**config.mk**
```make
export PLATFORM = ihp-sg13g2
export DESIGN_NAME = instr_fetch
export DESIGN_NICKNAME = d
export VERILOG_FILES = /design/src/rtl/instr_fetch.sv
export SDC_FILE = /design/constraint.sdc
export NUM_CORES = 1
export LEC_CHECK = 0
export CORE_UTILIZATION = 60
export CTS_BUF_LIST = sg13g2_buf_8
export DETAILED_ROUTE_END_ITERATION = 7
export DONT_BUFFER_PORTS = 1
export PLACE_DENSITY = 0.79
export SYNTH_ARGS = -nofsm -noshare
export SYNTH_HDL_FRONTEND = slang
export SYNTH_SLANG_ARGS = --single-unit
```
**constraint.sdc**
```tcl
create_clock -name clk -period 1.32 [get_ports clk]
set_input_delay 0.066 -clock clk [delete_from_list [all_inputs] [get_ports clk]]
set_output_delay 0.066 -clock clk [all_outputs]
set_load 0.005 [all_outputs]
```
**src/rtl/instr_fetch.sv**
```systemverilog
// Instruction fetch stage: a small program store walked from address 0 on start,
// issuing each {opcode, operand1, operand2} word to the execute stage over valid/ready.
module instr_fetch #(
    parameter int DEPTH = 16,
    parameter int AW    = 4
) (
    input  logic          clk,
    input  logic          reset_n,
    input  logic          prog_we,
    input  logic [AW-1:0] prog_addr,
    input  logic [17:0]   prog_data,
    input  logic [AW:0]   prog_len,
    input  logic          start,
    input  logic          abort,
    input  logic          out_ready,
    output logic          out_valid,
    output logic [1:0]    out_opcode,
    output logic [7:0]    out_operand1,
    output logic [7:0]    out_operand2,
    output logic          busy,
    output logic          done,
    output logic [AW-1:0] pc,
    output logic [1:0]    dbg_state
);

    // Handshake: a word transfers on any rising edge where out_valid & out_ready are both
    // high; once raised, out_valid and out_* hold steady until that transfer (or an abort).

    typedef enum logic [1:0] {
        S_IDLE  = 2'd0,
        S_FETCH = 2'd1,
        S_ISSUE = 2'd2,
        S_DONE  = 2'd3
    } state_t;

    localparam logic [AW:0] DEPTH_L = (AW+1)'(DEPTH);

    state_t        state_q, state_d;
    logic [AW-1:0] pc_q, pc_d;
    logic [AW:0]   len_q, len_d;
    logic          valid_q, valid_d;
    logic [17:0]   word_q, word_d;
    logic [17:0]   mem [DEPTH];
    logic          mem_we;
    logic [AW:0]   len_clamped;
    logic          last_word;

    assign len_clamped = (prog_len > DEPTH_L) ? DEPTH_L : prog_len;
    assign last_word   = ({1'b0, pc_q} == (len_q - (AW+1)'(1)));
    assign mem_we      = (state_q == S_IDLE) && prog_we;

    always_comb begin
        state_d = state_q;
        pc_d    = pc_q;
        len_d   = len_q;
        valid_d = valid_q;
        word_d  = word_q;
        case (state_q)
            S_IDLE: begin
                if (start) begin
                    len_d   = len_clamped;
                    pc_d    = '0;
                    state_d = (len_clamped != '0) ? S_FETCH : S_DONE;
                end
            end
            S_FETCH: begin
                if (abort) begin
                    state_d = S_IDLE;
                    pc_d    = '0;
                end else begin
                    word_d  = mem[pc_q];
                    valid_d = 1'b1;
                    state_d = S_ISSUE;
                end
            end
            S_ISSUE: begin
                // abort wins over a handshake in the same cycle
                if (abort) begin
                    state_d = S_IDLE;
                    valid_d = 1'b0;
                    pc_d    = '0;
                end else if (valid_q && out_ready) begin
                    valid_d = 1'b0;
                    if (last_word) begin
                        state_d = S_DONE;
                    end else begin
                        pc_d    = pc_q + AW'(1);
                        state_d = S_FETCH;
                    end
                end
            end
            S_DONE: begin
                state_d = S_IDLE;
                pc_d    = '0;
            end
            default: begin
                state_d = S_IDLE;
                pc_d    = '0;
                valid_d = 1'b0;
            end
        endcase
    end

    always_ff @(posedge clk or negedge reset_n) begin
        if (!reset_n) begin
            state_q <= S_IDLE;
            pc_q    <= '0;
            len_q   <= '0;
            valid_q <= 1'b0;
            word_q  <= '0;
        end else begin
            state_q <= state_d;
            pc_q    <= pc_d;
            len_q   <= len_d;
            valid_q <= valid_d;
            word_q  <= word_d;
        end
    end

    // Program store is deliberately left out of reset so a program survives a reset.
    always_ff @(posedge clk) begin
        if (mem_we) begin
            mem[prog_addr] <= prog_data;
        end
    end

    assign out_valid    = valid_q;
    assign out_opcode   = word_q[17:16];
    assign out_operand1 = word_q[15:8];
    assign out_operand2 = word_q[7:0];
    assign busy         = (state_q != S_IDLE);
    assign done         = (state_q == S_DONE);
    assign pc           = pc_q;
    assign dbg_state    = state_q;

endmodule

```
**ihp-sg13g2_excerpts/config.mk**
```make
# From ihp-sg13g2/config.mk (excerpt)
# A value set with ?= is a default, which the design's own settings replace.
export DONT_USE_CELLS += \
sg13g2_lgcp_1 \
sg13g2_sighold \
sg13g2_slgcp_1 \
sg13g2_dfrbp_2
export IO_PLACER_V ?= Metal2
export IO_PLACER_H ?= Metal3
export CORE_MARGIN ?= 17.5
export PLACE_DENSITY ?= 0.65
export MIN_ROUTING_LAYER    ?= Metal2
export MAX_ROUTING_LAYER    ?= Metal5
```
**ihp-sg13g2_excerpts/tech.lef**
```lef
# From ihp-sg13g2/lef/sg13g2_tech.lef (excerpt)
LAYER Metal1
  TYPE ROUTING ;
  DIRECTION HORIZONTAL ;
  PITCH 0.42 ;
  WIDTH 0.16 ;
END Metal1
LAYER Metal2
  TYPE ROUTING ;
  DIRECTION VERTICAL ;
  PITCH 0.48 ;
  WIDTH 0.20 ;
END Metal2
LAYER Metal3
  TYPE ROUTING ;
  DIRECTION HORIZONTAL ;
  PITCH 0.42 ;
  WIDTH 0.20 ;
END Metal3
LAYER Metal4
  TYPE ROUTING ;
  DIRECTION VERTICAL ;
  PITCH 0.48 ;
  WIDTH 0.20 ;
END Metal4
LAYER Metal5
  TYPE ROUTING ;
  DIRECTION HORIZONTAL ;
  PITCH 0.42 ;
  WIDTH 0.20 ;
END Metal5
# From ihp-sg13g2/lef/sg13g2_stdcell.lef (excerpt)
SITE CoreSite
  CLASS CORE ;
  SIZE 0.48 BY 3.78 ;
END CoreSite
```
**ihp-sg13g2_excerpts/setRC.tcl**
```tcl
# From ihp-sg13g2/setRC.tcl (excerpt)
# Resistance in kohm and capacitance in pF, per um of wire. Final timing uses extracted values instead.
set_layer_rc -layer Metal2 -resistance 2.53519E-03 -capacitance 1.69121E-04
set_layer_rc -layer Metal3 -resistance 1.54329E-03 -capacitance 1.82832E-04
set_layer_rc -layer Metal4 -resistance 6.31424E-04 -capacitance 1.66454E-04
set_layer_rc -layer Metal5 -resistance 6.84051E-04 -capacitance 8.57431E-05
set_wire_rc -signal -resistance 2.07259E-03 -capacitance 1.73072E-04
set_wire_rc -clock -resistance 2.48603E-03 -capacitance 1.44812E-04
```
**ihp-sg13g2_excerpts/cells.lib**
```liberty
/* Excerpt of the cell library that the flow read, with its values unchanged. Cells: for some kinds
   of gate, the type with the most total area after synthesis of run 1. Some cells of the worst
   setup path after synthesis of run 1 are included. Some of that path's arcs have their delay
   table, with only the index points near the path's slews and loads. Of an arc's conditions, only
   those that set its delay on the path are kept. Further tables are examples, with their first few
   index points only. Other cells, attributes and tables are omitted. */
/* ihp-sg13g2/lib/sg13g2_stdcell_typ_1p20V_25C.lib */
library (sg13g2_stdcell_typ_1p20V_25C) {
  delay_model : table_lookup;
  capacitive_load_unit (1,pf);
  leakage_power_unit : "1pW";
  time_unit : "1ns";
  voltage_unit : "1V";
  nom_temperature : 25;
  nom_voltage : 1.2;
  operating_conditions (sg13g2_stdcell_typ_1p20V_25C) {
    process : 1;
    temperature : 25;
    voltage : 1.2;
  }
  power_lut_template (POWER_7x7ds1) {
    variable_1 : input_transition_time;
    variable_2 : total_output_net_capacitance;
  }
  lu_table_template (TIMING_DELAY_7x7ds1) {
    variable_1 : input_net_transition;
    variable_2 : total_output_net_capacitance;
  }
  power_lut_template (passive_POWER_7x1ds1) {
    variable_1 : input_transition_time;
  }
  cell (sg13g2_buf_16) {
    area : 45.36;
    cell_leakage_power : 1385.39;
    pin (X) {
      direction : "output";
      function : "A";
      max_capacitance : 4.8;
      timing () {
        related_pin : "A";
        timing_sense : positive_unate;
        timing_type : combinational;
        cell_rise (TIMING_DELAY_7x7ds1) {
          index_1 ("0.0186, 0.0966, 0.174");
          index_2 ("0.001, 0.3744, 0.624");
          values ( \
            "0.0559696, 0.129942, 0.174003", \
            "0.09361, 0.168776, 0.212744", \
            "0.118026, 0.195208, 0.238981" \
          );
        }
        cell_fall (TIMING_DELAY_7x7ds1) {
          index_1 ("0.0186, 0.0966, 0.174");
          index_2 ("0.001, 0.3744");
          values ( \
            "0.0631229, 0.12956", \
            "0.100157, 0.167888", \
            "0.124746, 0.194519" \
          );
        }
      }
    }
    pin (A) {
      direction : "input";
      capacitance : 0.0170499;
      rise_capacitance : 0.0173358;
      fall_capacitance : 0.016764;
    }
  }
  cell (sg13g2_dfrbpq_1) {
    area : 48.9888;
    cell_leakage_power : 510.516;
    pin (Q) {
      direction : "output";
      function : "IQ";
      max_capacitance : 0.3;
      timing () {
        related_pin : "CLK";
        timing_sense : non_unate;
        timing_type : rising_edge;
        cell_fall (TIMING_DELAY_7x7ds1) {
          index_1 ("0.0186, 0.0966");
          index_2 ("0.001, 0.0234, 0.039");
          values ( \
            "0.154285, 0.209118, 0.243731", \
            "0.191894, 0.246853, 0.281603" \
          );
        }
      }
    }
    pin (CLK) {
      direction : "input";
      capacitance : 0.00276968;
      rise_capacitance : 0.00296935;
      fall_capacitance : 0.00253673;
      internal_power () {
        rise_power (passive_POWER_7x1ds1) {
          index_1 ("0.0186, 0.0966, 0.174");
          values ( \
            "0.0110468, 0.0106605, 0.0106869" \
          );
        }
      }
    }
    pin (D) {
      direction : "input";
      capacitance : 0.00141962;
      rise_capacitance : 0.00140953;
      fall_capacitance : 0.00142972;
    }
    pin (RESET_B) {
      direction : "input";
      capacitance : 0.00508666;
      rise_capacitance : 0.00509659;
      fall_capacitance : 0.00507838;
    }
    ff (IQ,IQN) {
      clear : "RESET_B'";
      clocked_on : "CLK";
      next_state : "D";
    }
  }
  cell (sg13g2_mux2_1) {
    area : 18.144;
    cell_leakage_power : 246.339;
    pin (X) {
      direction : "output";
      function : "(!S*A0)+(S*A1)";
      max_capacitance : 0.3;
      timing () {
        related_pin : "S";
        timing_sense : negative_unate;
        timing_type : combinational;
        when : "(A0 * !A1)";
        cell_fall (TIMING_DELAY_7x7ds1) {
          index_1 ("0.0186, 0.0966, 0.174");
          index_2 ("0.001, 0.0234");
          values ( \
            "0.138607, 0.204684", \
            "0.171992, 0.237997", \
            "0.193266, 0.259153" \
          );
        }
      }
      internal_power () {
        related_pin : "S";
        rise_power (POWER_7x7ds1) {
          index_1 ("0.0186, 0.0966, 0.174");
          index_2 ("0.001, 0.0234, 0.039");
          values ( \
            "0.00907677, 0.00945737, 0.00948487", \
            "0.00898543, 0.00934673, 0.00940513", \
            "0.00895423, 0.00924473, 0.00930633" \
          );
        }
      }
    }
    pin (A0) {
      direction : "input";
      capacitance : 0.00278055;
      rise_capacitance : 0.00282301;
      fall_capacitance : 0.00273808;
    }
    pin (A1) {
      direction : "input";
      capacitance : 0.00288461;
      rise_capacitance : 0.0029269;
      fall_capacitance : 0.00284232;
    }
    pin (S) {
      direction : "input";
      capacitance : 0.00505031;
      rise_capacitance : 0.00509659;
      fall_capacitance : 0.00500403;
    }
  }
  cell (sg13g2_nand4_1) {
    area : 10.8864;
    pin (Y) {
      direction : "output";
      function : "!(A*B*C*D)";
      max_capacitance : 0.3;
      timing () {
        related_pin : "D";
        timing_sense : negative_unate;
        timing_type : combinational;
        cell_fall (TIMING_DELAY_7x7ds1) {
          index_1 ("0.0186, 0.0966, 0.174");
          index_2 ("0.001, 0.0234");
          values ( \
            "0.0829563, 0.26089", \
            "0.108794, 0.289985", \
            "0.1265, 0.313436" \
          );
        }
      }
    }
    pin (A) {
      direction : "input";
      capacitance : 0.00287103;
      rise_capacitance : 0.00290247;
      fall_capacitance : 0.00283958;
    }
    pin (B) {
      direction : "input";
      capacitance : 0.00301034;
      rise_capacitance : 0.00310698;
      fall_capacitance : 0.00291369;
    }
    pin (C) {
      direction : "input";
      capacitance : 0.00302907;
      rise_capacitance : 0.00313842;
      fall_capacitance : 0.00291972;
    }
    pin (D) {
      direction : "input";
      capacitance : 0.00299934;
      rise_capacitance : 0.00312127;
      fall_capacitance : 0.00287742;
    }
  }
  cell (sg13g2_nor2_2) {
    area : 10.8864;
    pin (Y) {
      direction : "output";
      function : "!(A+B)";
      max_capacitance : 0.3;
      timing () {
        related_pin : "A";
        timing_sense : negative_unate;
        timing_type : combinational;
        cell_rise (TIMING_DELAY_7x7ds1) {
          index_1 ("0.0186, 0.0966, 0.174");
          index_2 ("0.001, 0.0234");
          values ( \
            "0.0393946, 0.106203", \
            "0.0627281, 0.136898", \
            "0.0745904, 0.16073" \
          );
        }
      }
    }
    pin (A) {
      direction : "input";
      capacitance : 0.00580332;
      rise_capacitance : 0.0057576;
      fall_capacitance : 0.00584904;
    }
    pin (B) {
      direction : "input";
      capacitance : 0.00560432;
      rise_capacitance : 0.00575112;
      fall_capacitance : 0.00545751;
    }
  }
  cell (sg13g2_o21ai_1) {
    area : 9.072;
    cell_leakage_power : 126.64;
    pin (Y) {
      direction : "output";
      function : "!((A1+A2)*B1)";
      max_capacitance : 0.3;
    }
    pin (A1) {
      direction : "input";
      capacitance : 0.00337155;
      rise_capacitance : 0.00346418;
      fall_capacitance : 0.00327892;
    }
    pin (A2) {
      direction : "input";
      capacitance : 0.0033406;
      rise_capacitance : 0.00352754;
      fall_capacitance : 0.00315366;
    }
    pin (B1) {
      direction : "input";
      capacitance : 0.00320963;
      rise_capacitance : 0.00329962;
      fall_capacitance : 0.00311964;
    }
  }
}
```
The excerpt's cells in the synthesized netlist of run 1.
Instances and area: dfrbpq_1 (number 318, area 15578.4 µm²); mux2_1 (number 321, area 5824.2 µm²); buf_16 (number 12, area 544.3 µm²); o21ai_1 (number 46, area 417.3 µm²); nand4_1 (number 6, area 65.3 µm²); nor2_2 (number 3, area 32.7 µm²); types not in the excerpt (26) (number 389, area 5092.5 µm²); total (number 1095, area 27554.8 µm²).

Slew, load and delay along the worst setup path after synthesis of run 1. No wires, ideal clock.

Kind: flip-flop to flip-flop. Launch clock arrival: 0.0000 ns.

Arc by arc: dfrbpq_1 (pins CLK to Q, edge in and out rise to fall, input slew 0.0000 ns, output load 0.0218 pF, arc delay 0.1961 ns); buf_16 (pins A to X, edge in and out fall to fall, input slew 0.0740 ns, output load 0.0306 pF, arc delay 0.0948 ns); nor2_2 (pins A to Y, edge in and out fall to rise, input slew 0.0236 ns, output load 0.0210 pF, arc delay 0.1010 ns); nand4_1 (pins D to Y, edge in and out rise to fall, input slew 0.1045 ns, output load 0.0147 pF, arc delay 0.2220 ns); nor2_1 (pins A to Y, edge in and out fall to rise, input slew 0.1956 ns, output load 0.0087 pF, arc delay 0.1347 ns); buf_8 (pins A to X, edge in and out rise to rise, input slew 0.1073 ns, output load 0.0632 pF, arc delay 0.1219 ns); buf_16 (pins A to X, edge in and out rise to rise, input slew 0.0477 ns, output load 0.0474 pF, arc delay 0.0792 ns); mux2_1 (pins S to X, edge in and out rise to fall, input slew 0.0270 ns, output load 0.0014 pF, arc delay 0.1435 ns).

Data arrival time: 1.0932 ns. Required time: 1.1977 ns. Setup slack: 0.1045 ns.

==> flow_summary_export.csv, run 1 <==
group,metric,value,unit
outcome,status,"finished, violations left",
outcome,violations,"max-fanout violations",
final_layout,flow.area_growth_from_synthesis,15.6,%
drt,metal3_length,24.1,mm
power_and_ir_drop,combPwrFrac,0.196,
drt,wl,52.4,mm
yosys,yosysWarnings,1,
sta,tightest_slew,387,ps
drt,first_pass_iters,4,
clock_tree,root_buffer,"buf_8",
final_layout,fin_nets,1571,
global_routing,grt_max_degree,31,
floorplan,die-area,62200,µm²
yosys,synth_cells,1095,
final_layout,final_common_cell,"mux2_1",
worst_hold_path,hp-class,"input port to flip-flop",
global_routing,antenna_found_initial,0,
worst_setup_path,crit_end,"word_q[16]",
power_and_ir_drop,switchingPower,6.42,mW
power_and_ir_drop,power_density,1000,nW/µm²
final_layout,most-common-layout-cells,"mux2_1, dfrbpq_1, tiehi, buf_1, buf_8",
sta,max_slew_margin,0.845,
drt,wl_metal2,26.8,mm
final_layout,fillers,1832,
power_and_ir_drop,p_sw_frac,0.201,
worst_setup_path,critical_path_class,"flip-flop to flip-flop",
sta,whs,57.0,ps
floorplan,nWellTaps,0,
yosys,ys_seq_elements,318,
worst_hold_path,hold_depth,3,
worst_setup_path,critical_path.max_fanout,8,
global_routing,grt_pass1_vias,9929,
placement,routabilityCongestion,0.452,
clock_tree,cts_tree,"done",
yosys,avgSynthCellArea,25.2,µm²
clock_tree,cts_buffers,49,
worst_setup_path,critical_path_depth,7,
floorplan,die_width,249,µm
floorplan,core_area,45200,µm²
power_and_ir_drop,clkPwrFrac,0.159,
floorplan,die_h,249,µm
power_and_ir_drop,pwr-share-seq,0.645,
drt,routed_via_density,6.22,
worst_setup_path,r2r_setup_slack,40,ps
placement,port_buffers,0,
sta,fmax,0.783,GHz
clock_tree,cts.sink_count,318,
drt,top_layer,"Metal5",
sta,fin_skew,10.7,ps
worst_hold_path,hold_start,"prog_addr[1]",
clock_tree,cts.path.max_buffers,3,
drt,detail_route.iter0.violations,515,
power_and_ir_drop,finalPower,31.9,mW
floorplan,initial_core_util,0.609,
worst_setup_path,slowest_stage,"a221oi_1",
sta,setup-violations-final,0,
yosys,syn-cell-area,27600,µm²
power_and_ir_drop,p_int,25.5,mW
drt,post_drt_wl_per_cell,34.1,µm
worst_setup_path,crit_path_end_kind,"flip-flop",
sta,maxSlewViolCount,0,
floorplan,num_rows,56,
power_and_ir_drop,ir_drop,17100,µV
worst_setup_path,path_common_cell,"a221oi_1",
global_routing,gr-total-overflow,0,
worst_setup_path,arrival,1440,ps
sta,fanout_violations,1,
clock_tree,clk_latency,290,ps
worst_setup_path,reg2regPathDepth,7,
final_layout,num_antenna_cells,0,
global_routing,grt_pass1_wl,76.5,mm
worst_setup_path,regToRegStartpoint,"pc[0]",
worst_setup_path,start_kind,"flip-flop",
power_and_ir_drop,p_leak,1070,nW
drt,vias,9565,
placement,hpwl,37.3,mm
drt,drcViolationCount,0,
flow_run,drv_cap,0,
floorplan,ios,60,
sta,finalCritPeriodShare,0.968,
worst_setup_path,r2r-end,"word_q[16]",
worst_setup_path,cpPeakStageDelay,250,ps
yosys,yosysUniqueCellTypes,32,
clock_tree,htree_levels,3,
worst_setup_path,crit_required,1480,ps
drt,wl_metal4,1.50,mm
global_routing,grt_use_total,0.108,
final_layout,drive_above_1_share,0.100,
worst_setup_path,cp_num_buf_inv,3,
sta,hold_violations,0,
worst_setup_path,cpLargestDelayFamily,"buffers and inverters",
yosys,synth_seq_area_share,0.565,
sta,period_minus_slack,1280,ps
worst_setup_path,crit_chain,"buf_8, nand2_1, buf_1, inv_1, a221oi_1, a221oi_1, a21oi_1",
clock_tree,cts.clk_slew.worst_paths,30,ps
drt,ant_nets,0,
worst_setup_path,critPathLaunch,"pc[0]",
-- routing by layer --
metal   global-route usage  up-vias
Metal5                   0        -
Metal4             0.00140        2
Metal3               0.178      213
Metal2               0.261     4515
Metal1                   -     4835
-- repair_timing --
action | in CTS | in global routing
endpoints found under the setup margin | 24 | 156
cloned | 0 | 0
hold buffers | 29 | 1
pin swaps | 1 | 9
hold endpoints to repair | 326 | 16
setup buffers | 0 | 5
gates resized for setup | 3 | 14
-- metrics by stage --
| stage | setup WS (ps) | TNS (ps) | utilization | instances | instance area [µm²] |
|---|---|---|---|---|---|
| 2_1_floorplan | 104 | 0 | - | 1382 | 29600 |
| 3_3_place_gp | -4.15 | -4.15 | 0.659 | 1410 | 29800 |
| 3_5_place_dp | -43.9 | -527 | 0.659 | 1410 | 29800 |
| 4_1_cts | 0.257 | 0 | 0.695 | 1489 | 31400 |
| 5_1_grt | -6.25 | -7.41 | 0.705 | 1537 | 31900 |
| 6_report | 42.1 | 0 | 0.705 | 1537 | 31900 |
-- worst min-delay path by stage --
stage,to
2_1_floorplan,dbg_state[0]
3_3_place_gp,mem[9][10]
3_5_place_dp,len_q[2]
4_1_cts,mem[9][12]
5_1_grt,mem[8][0]
6_report,mem[8][17]
-- flip-flops by register name, summed over array words and instances (netlist names) --
| signal | flops |
|---|---|
| word_q | 18 |
| mem | 288 |
| out_valid | 1 |
| pc | 4 |
| dbg_state | 2 |
| len_q | 5 |
-- power groups by stage --
stage / combinational (mW) / sequential, mW / clock [mW]
2_1_floorplan: 4.83 / 20.0 / 0
3_3_place_gp: 5.70 / 20.6 / 0
3_5_place_dp: 5.89 / 20.7 / 0
4_1_cts: 6.11 / 20.6 / 5.08
5_1_grt: 6.77 / 20.9 / 5.44
6_report: 6.24 / 20.6 / 5.08
-- worst register-to-register path, stage delays in order, from the launching register on --
cell and delay (ps):
dfrbpq_2 210, buf_8 100, nand2_1 50, buf_1 190, inv_1 160, a221oi_1 250
a221oi_1 120, a21oi_1 70
-- cell usage after synthesis (all sizes together) --
cell,instances,area [µm²]
a22oi,14,152
buf,108,1620
nand4,6,65.3
a21o,1,12.7
mux4,49,1870
nand3b,3,38.1
or4,3,43.5
a221oi,13,189
nor4,3,32.7
nand3,20,181
and4,1,14.5
nand2b,27,245
nor2b,5,52.6
nor2,46,345
mux2,321,5820
and2,7,63.5
inv,17,94.3
nor3,17,169
o21ai,46,417
tiehi,1,7.26
dfrbpq,318,15600
nand2,51,370
xor2,1,14.5
a21oi,17,154
-- layout make-up --
class                      instances  area (µm²)  area share
clock buffer                      49        1160      0.0363
clock inverter                     1        7.26    0.000228
inverter                          17        94.3     0.00296
multi-input combinational        651       10300       0.323
sequential                       318       15600       0.489
tie                              288        2090      0.0656
timing repair buffer             213        2650      0.0830
-- kinds of logic (layout without fill, tap and decap cells) --
kind of cell              count (synthesis)  in the layout  synth area share
and+or+nand+nor                         189            189            0.0588
buffers and inverters                   125            280            0.0624
xor gates and xnor gates                  1              1          0.000527
AOI/OAI and AO/OA                        91             91            0.0336
muxes                                   370            370             0.279
DFF                                     318            318             0.565
other                                     1            288          0.000263
No activity file was read; power rests on OpenSTA's default activity.
==> inputs of run 2 (changes only) <==
Clock period 1.32 ns to 1.7 ns, I/O delays scaled along.
==> run 2 against run 1 <==
Compared with the run above:
- the run now ends clean
- cell count down 1.9%
- critical path type unchanged
- flip-flop and latch count unchanged
- highest routed layer is now Metal4
- worst hold slack worse by 20 ps
- die area unchanged
- count of clock-buffer cells in the layout unchanged
- clock power down 22%
- setup slack better by 42 ps
- combinational power down 26%
==> flow_summary_export.csv, run 2 (synthesis gave the netlist of run 1 again) <==
group,metric,value,unit
outcome,status,"finished clean",
power_and_ir_drop,power_density,791,nW/µm²
global_routing,grt_pass1_vias,9690,
clock_tree,root_buffer,"buf_8",
placement,routabilityCongestion,0.459,
worst_hold_path,hp-class,"input port to flip-flop",
clock_tree,cts.sink_count,318,
placement,dpl_cell_area,29000,µm²
sta,hold_violations,0,
power_and_ir_drop,p_leak,1090,nW
global_routing,grt_max_degree,31,
placement,dp_cells,1381,
final_layout,utilization,0.686,
sta,tightest_slew,373,ps
floorplan,die_h,249,µm
sta,maxSlewViolCount,0,
clock_tree,htree_levels,3,
worst_setup_path,cp_num_buf_inv,2,
sta,fin_ws,84.1,ps
global_routing,grt_use_total,0.105,
clock_tree,cts_buffers,49,
final_layout,multi_input_area,10300,µm²
worst_setup_path,crit_chain,"buf_2, inv_2, nor4_1, a221oi_1, nor2_2, a221oi_1, a21oi_1",
floorplan,nWellTaps,0,
drt,wl,51.4,mm
sta,whs,36.5,ps
sta,fin_skew,11.8,ps
worst_hold_path,hold_depth,3,
worst_setup_path,cpPeakStageDelay,330,ps
sta,rsz0062_at_grt,"no",
drt,detail_route.iter0.violations,471,
global_routing,grt_pass1_wl,74.3,mm
sta,fin_tns_setup,0,ps
floorplan,initial_core_util,0.609,
global_routing,antenna_found_initial,0,
drt,ant_nets,0,
worst_setup_path,start_kind,"flip-flop",
worst_setup_path,path_common_cell,"a221oi_1",
final_layout,fin_area,31000,µm²
clock_tree,cts_tree,"done",
final_layout,flow.area_growth_from_synthesis,12.5,%
drt,routed_via_density,6.16,
placement,hpwl,36.1,mm
flow_run,drv_cap,0,
final_layout,num_antenna_cells,0,
global_routing,gr-total-overflow,0,
final_layout,most-common-layout-cells,"mux2_1, dfrbpq_1, tiehi, buf_1, buf_8",
worst_setup_path,critical_path_depth,7,
worst_setup_path,critical_path.max_fanout,8,
drt,vias,9287,
clock_tree,cts.path.max_buffers,3,
floorplan,die-area,62200,µm²
final_layout,final_cells,1508,
sta,fanout_violations,0,
final_layout,largest_reg_flops,288,
final_layout,fin_nets,1542,
sta,finalCritPeriodShare,0.951,
final_layout,regMostFlops,"mem",
drt,drcViolationCount,0,
drt,post_drt_wl_per_cell,34.1,µm
worst_setup_path,cpLargestDelayFamily,"compound AO/OA/AOI/OAI gates",
worst_setup_path,crit_required,1850,ps
clock_tree,cts.clk_slew.worst_paths,30,ps
worst_setup_path,crit_path_end_kind,"flip-flop",
worst_setup_path,reg2regPathDepth,7,
sta,max_slew_margin,0.851,
floorplan,ios,60,
worst_setup_path,critical_path_class,"flip-flop to flip-flop",
placement,pre_cts_slack,71.2,ps
sta,fmax,0.619,GHz
worst_setup_path,slowest_stage,"dfrbpq_1",
final_layout,final_common_cell,"mux2_1",
floorplan,num_rows,56,
power_and_ir_drop,finalPower,24.5,mW
sta,period_minus_slack,1620,ps
floorplan,core_area,45200,µm²
worst_setup_path,arrival,1760,ps
placement,port_buffers,0,
power_and_ir_drop,ir_drop,7420,µV
final_layout,reg.largest.list,"mem (288), word_q (18), len_q (5)",
floorplan,die_width,249,µm
clock_tree,clk_latency,290,ps
final_layout,fillers,1931,
drt,first_pass_iters,4,
final_layout,seq_area,15600,µm²
final_layout,drive_above_1_share,0.0710,
sta,setup-violations-final,0,
-- run 2: cell types whose count changed in the layout (fill, tap and decap cells not counted), moves of 2 or more --
| cell | previous run | this run |
|---|---|---|
| buf_16 | 3 | 0 |
| dlygate4sd3_1 | 30 | 33 |
| buf_4 | 10 | 8 |
| nand2_1 | 49 | 51 |
| buf_2 | 38 | 35 |
| nand2_2 | 2 | 0 |
| dfrbpq_2 | 3 | 0 |
| buf_8 | 84 | 53 |
| dfrbpq_1 | 315 | 318 |
| buf_1 | 97 | 104 |
-- run 2: layout make-up --
class / count / area share
tie cells: 288 / 0.0674
multi-input cells: 651 / 0.331
flip-flops and latches: 318 / 0.502
clock inverters: 1 / 0.000234
repair buffers: 184 / 0.0588
inverters: 17 / 0.00304
clock buffers: 49 / 0.0373
-- run 2: what timing repair did --
action | 4_1_cts | 5_1_grt
hold endpoints to repair | 326 | 0
setup buffers | 0 | 2
endpoints found under the setup margin | 0 | 24
gates resized for setup | 0 | 3
hold buffers | 33 | 0
-- run 2: final timing paths --
| check | startpoint | end | slack (ps) |
|---|---|---|---|
| worst min register to register | mem[9][10] | mem[9][10] | 300 |
| worst max register to register | pc[1] | dbg_state[1] | 80 |
| worst min-delay path | abort | out_valid | 40 |
| min in group asynchronous | reset_n | word_q[17] | 570 |
| worst max-delay path | pc[1] | dbg_state[1] | 80 |
| max in group asynchronous | reset_n | pc[3] | 470 |
-- run 2: tightest hold or removal path, cell delays in order --
cell	delay, ps
nor2_1	50
o21ai_1	100
nand2_1	50
-- run 2: power breakdown --
part	internal, mW	switching [mW]	total (mW)
registers	14.7	1.27	16.0
clock network	2.13	1.82	3.95
logic	2.79	1.81	4.60
-- run 2: per-layer routing --
metal / GRT usage / wire length (µm) / part of all wire / vias up
Metal5: 0 / 0 / 0 / -
Metal4: 0.000770 / 1130 / 0.022 / 0
Metal3: 0.177 / 24300 / 0.47 / 171
Metal2: 0.249 / 26000 / 0.51 / 4340
Metal1: - / - / - / 4776
==> inputs of run 3 (changes only) <==
Clock period 1.7 ns to 1.55 ns, I/O delays scaled along.
==> run 3 against run 2 <==
Compared with the run above:
- design area is 0.52% higher
- flip-flop and latch count unchanged
- sequential power is 9% higher
- power increased by 9.7%
- count of clock-buffer cells in the layout unchanged
- clock power rose by 9.4%
- critical endpoint is now mem[9][13]
- highest routed layer unchanged
==> flow_summary_export.csv, run 3 (synthesis gave the netlist of run 1 again) <==
group,metric,value,unit
worst_hold_path,hold-path-endpoint,"dbg_state[1]",
sta,rsz0062_at_grt,"yes",
worst_hold_path,hold_depth,3,
final_layout,drive_above_1_share,0.0729,
clock_tree,cts.path.max_buffers,3,
floorplan,die_h,249,µm
worst_setup_path,start_kind,"flip-flop",
worst_setup_path,crit_path_end_kind,"flip-flop",
global_routing,grt_max_degree,31,
worst_setup_path,critical_path.max_fanout,7,
final_layout,num_antenna_cells,0,
worst_setup_path,regToRegStartpoint,"dbg_state[0]",
placement,port_buffers,0,
floorplan,initial_core_util,0.609,
worst_hold_path,hp-class,"input port to flip-flop",
power_and_ir_drop,power_density,863,nW/µm²
clock_tree,cts_tree,"done",
drt,wl,52.2,mm
placement,routabilityCongestion,0.453,
final_layout,most-common-layout-cells,"mux2_1, dfrbpq_1, tiehi, buf_1, buf_8",
clock_tree,cts.clk_slew.worst_paths,30,ps
final_layout,flow.area_growth_from_synthesis,13.1,%
flow_run,drv_cap,0,
sta,fin_tns_setup,0,ps
floorplan,num_rows,56,
drt,first_pass_iters,4,
power_and_ir_drop,p_leak,1090,nW
worst_setup_path,r2r-end,"mem[9][13]",
floorplan,ios,60,
final_layout,regMostFlops,"mem",
sta,finalCritPeriodShare,0.937,
clock_tree,cts_buffers,49,
sta,fmax,0.688,GHz
sta,fin_skew,6.78,ps
sta,setup-violations-final,0,
worst_hold_path,hold_start,"prog_len[0]",
worst_setup_path,critical_path_class,"flip-flop to flip-flop",
sta,maxSlewViolCount,0,
worst_setup_path,critPathLaunch,"dbg_state[0]",
clock_tree,clk_latency,280,ps
worst_setup_path,arrival,1610,ps
sta,period_minus_slack,1450,ps
global_routing,grt_pass1_vias,9884,
final_layout,largest_reg_flops,288,
worst_setup_path,crit_chain,"nor2_2, nand4_1, nor2_1, buf_1, mux2_1",
worst_setup_path,reg2regPathDepth,5,
placement,pre_cts_slack,40.3,ps
sta,fanout_violations,0,
worst_setup_path,r2r_setup_slack,100,ps
clock_tree,root_buffer,"buf_8",
drt,detail_route.iter0.violations,430,
worst_setup_path,cpPeakStageDelay,290,ps
sta,tightest_slew,369,ps
placement,hpwl,36.7,mm
final_layout,final_common_cell,"mux2_1",
sta,max_slew_margin,0.853,
sta,fin_ws,97.4,ps
final_layout,fillers,1930,
global_routing,grt_use_total,0.107,
drt,routed_via_density,6.19,
worst_setup_path,slowest_stage,"buf_1",
drt,post_drt_wl_per_cell,34.3,µm
global_routing,antenna_found_initial,0,
clock_tree,cts.sink_count,318,
drt,ant_nets,0,
final_layout,fin_nets,1556,
global_routing,gr-total-overflow,0,
outcome,status,"finished clean",
final_layout,reg.largest.list,"mem (288), word_q (18), len_q (5)",
floorplan,core_area,45200,µm²
worst_setup_path,crit_required,1710,ps
floorplan,nWellTaps,0,
clock_tree,cts_setup_buffers,0,
drt,drcViolationCount,0,
sta,hold_violations,0,
global_routing,grt_pass1_wl,75.9,mm
floorplan,die-area,62200,µm²
clock_tree,htree_levels,3,
floorplan,die_width,249,µm
power_and_ir_drop,ir_drop,8630,µV
drt,vias,9432,
## run 3: cell type report
type	count	area, µm²	share of cell area
sequential	318	15600	0.500
clock buffer	49	1160	0.0371
inverter	17	94.3	0.00303
tie	288	2090	0.0671
timing repair buffer	198	1980	0.0635
clock inverter	2	10.9	0.000349
multi-input combinational	651	10300	0.329
## run 3: where the power goes
part | switching [mW] | internal [mW]
registers | 1.38 | 16.1
logic | 2.00 | 3.09
clock network | 1.98 | 2.34
total | 5.35 | 21.5
## run 3: worst max path at each step
stage / cells past startpoint / slack, ps / to
finish: 5 / 100 / mem[9][13]
global route: 7 / -6 / word_q[7]
CTS: 7 / 20 / word_q[7]
detailed placement: 7 / 40 / word_q[7]
global placement: 6 / 60 / word_q[10]
floorplan: 7 / 330 / mem[5][10]
## run 3: stage by stage
stage          instance area [µm²]  utilization  power (mW)  instances  hold WS [ps]
2_1_floorplan                29600            -        21.1       1382           175
3_3_place_gp                 29100        0.645        22.2       1397           185
3_5_place_dp                 29100        0.645        22.4       1397           192
4_1_cts                      30900        0.682        26.8       1481          2.43
5_1_grt                      31200        0.689        27.9       1523          10.4
6_report                     31200        0.689        26.9       1523          39.5
## run 3: routing by layer
metal / track usage / wire length, µm / vias to the layer above
Metal5: 0 / 0 / -
Metal4: 0.00105 / 1310 / 0
Metal3: 0.177 / 24400 / 175
Metal2: 0.260 / 26500 / 4450
Metal1: - / - / 4807
## run 3: worst max-delay path: cells and delay by family (launching register included)
kind / cells / cell delay [ps]
buffers and inverters: 1 / 290
muxes: 1 / 220
DFF: 1 / 180
and+or+nand+nor: 3 / 640
## run 3: what timing repair did
item | 4_1_cts | 5_1_grt
hold buffers | 33 | 0
setup endpoints to repair | 0 | 13
hold endpoints to repair | 326 | 0
gates resized for setup | 0 | 4
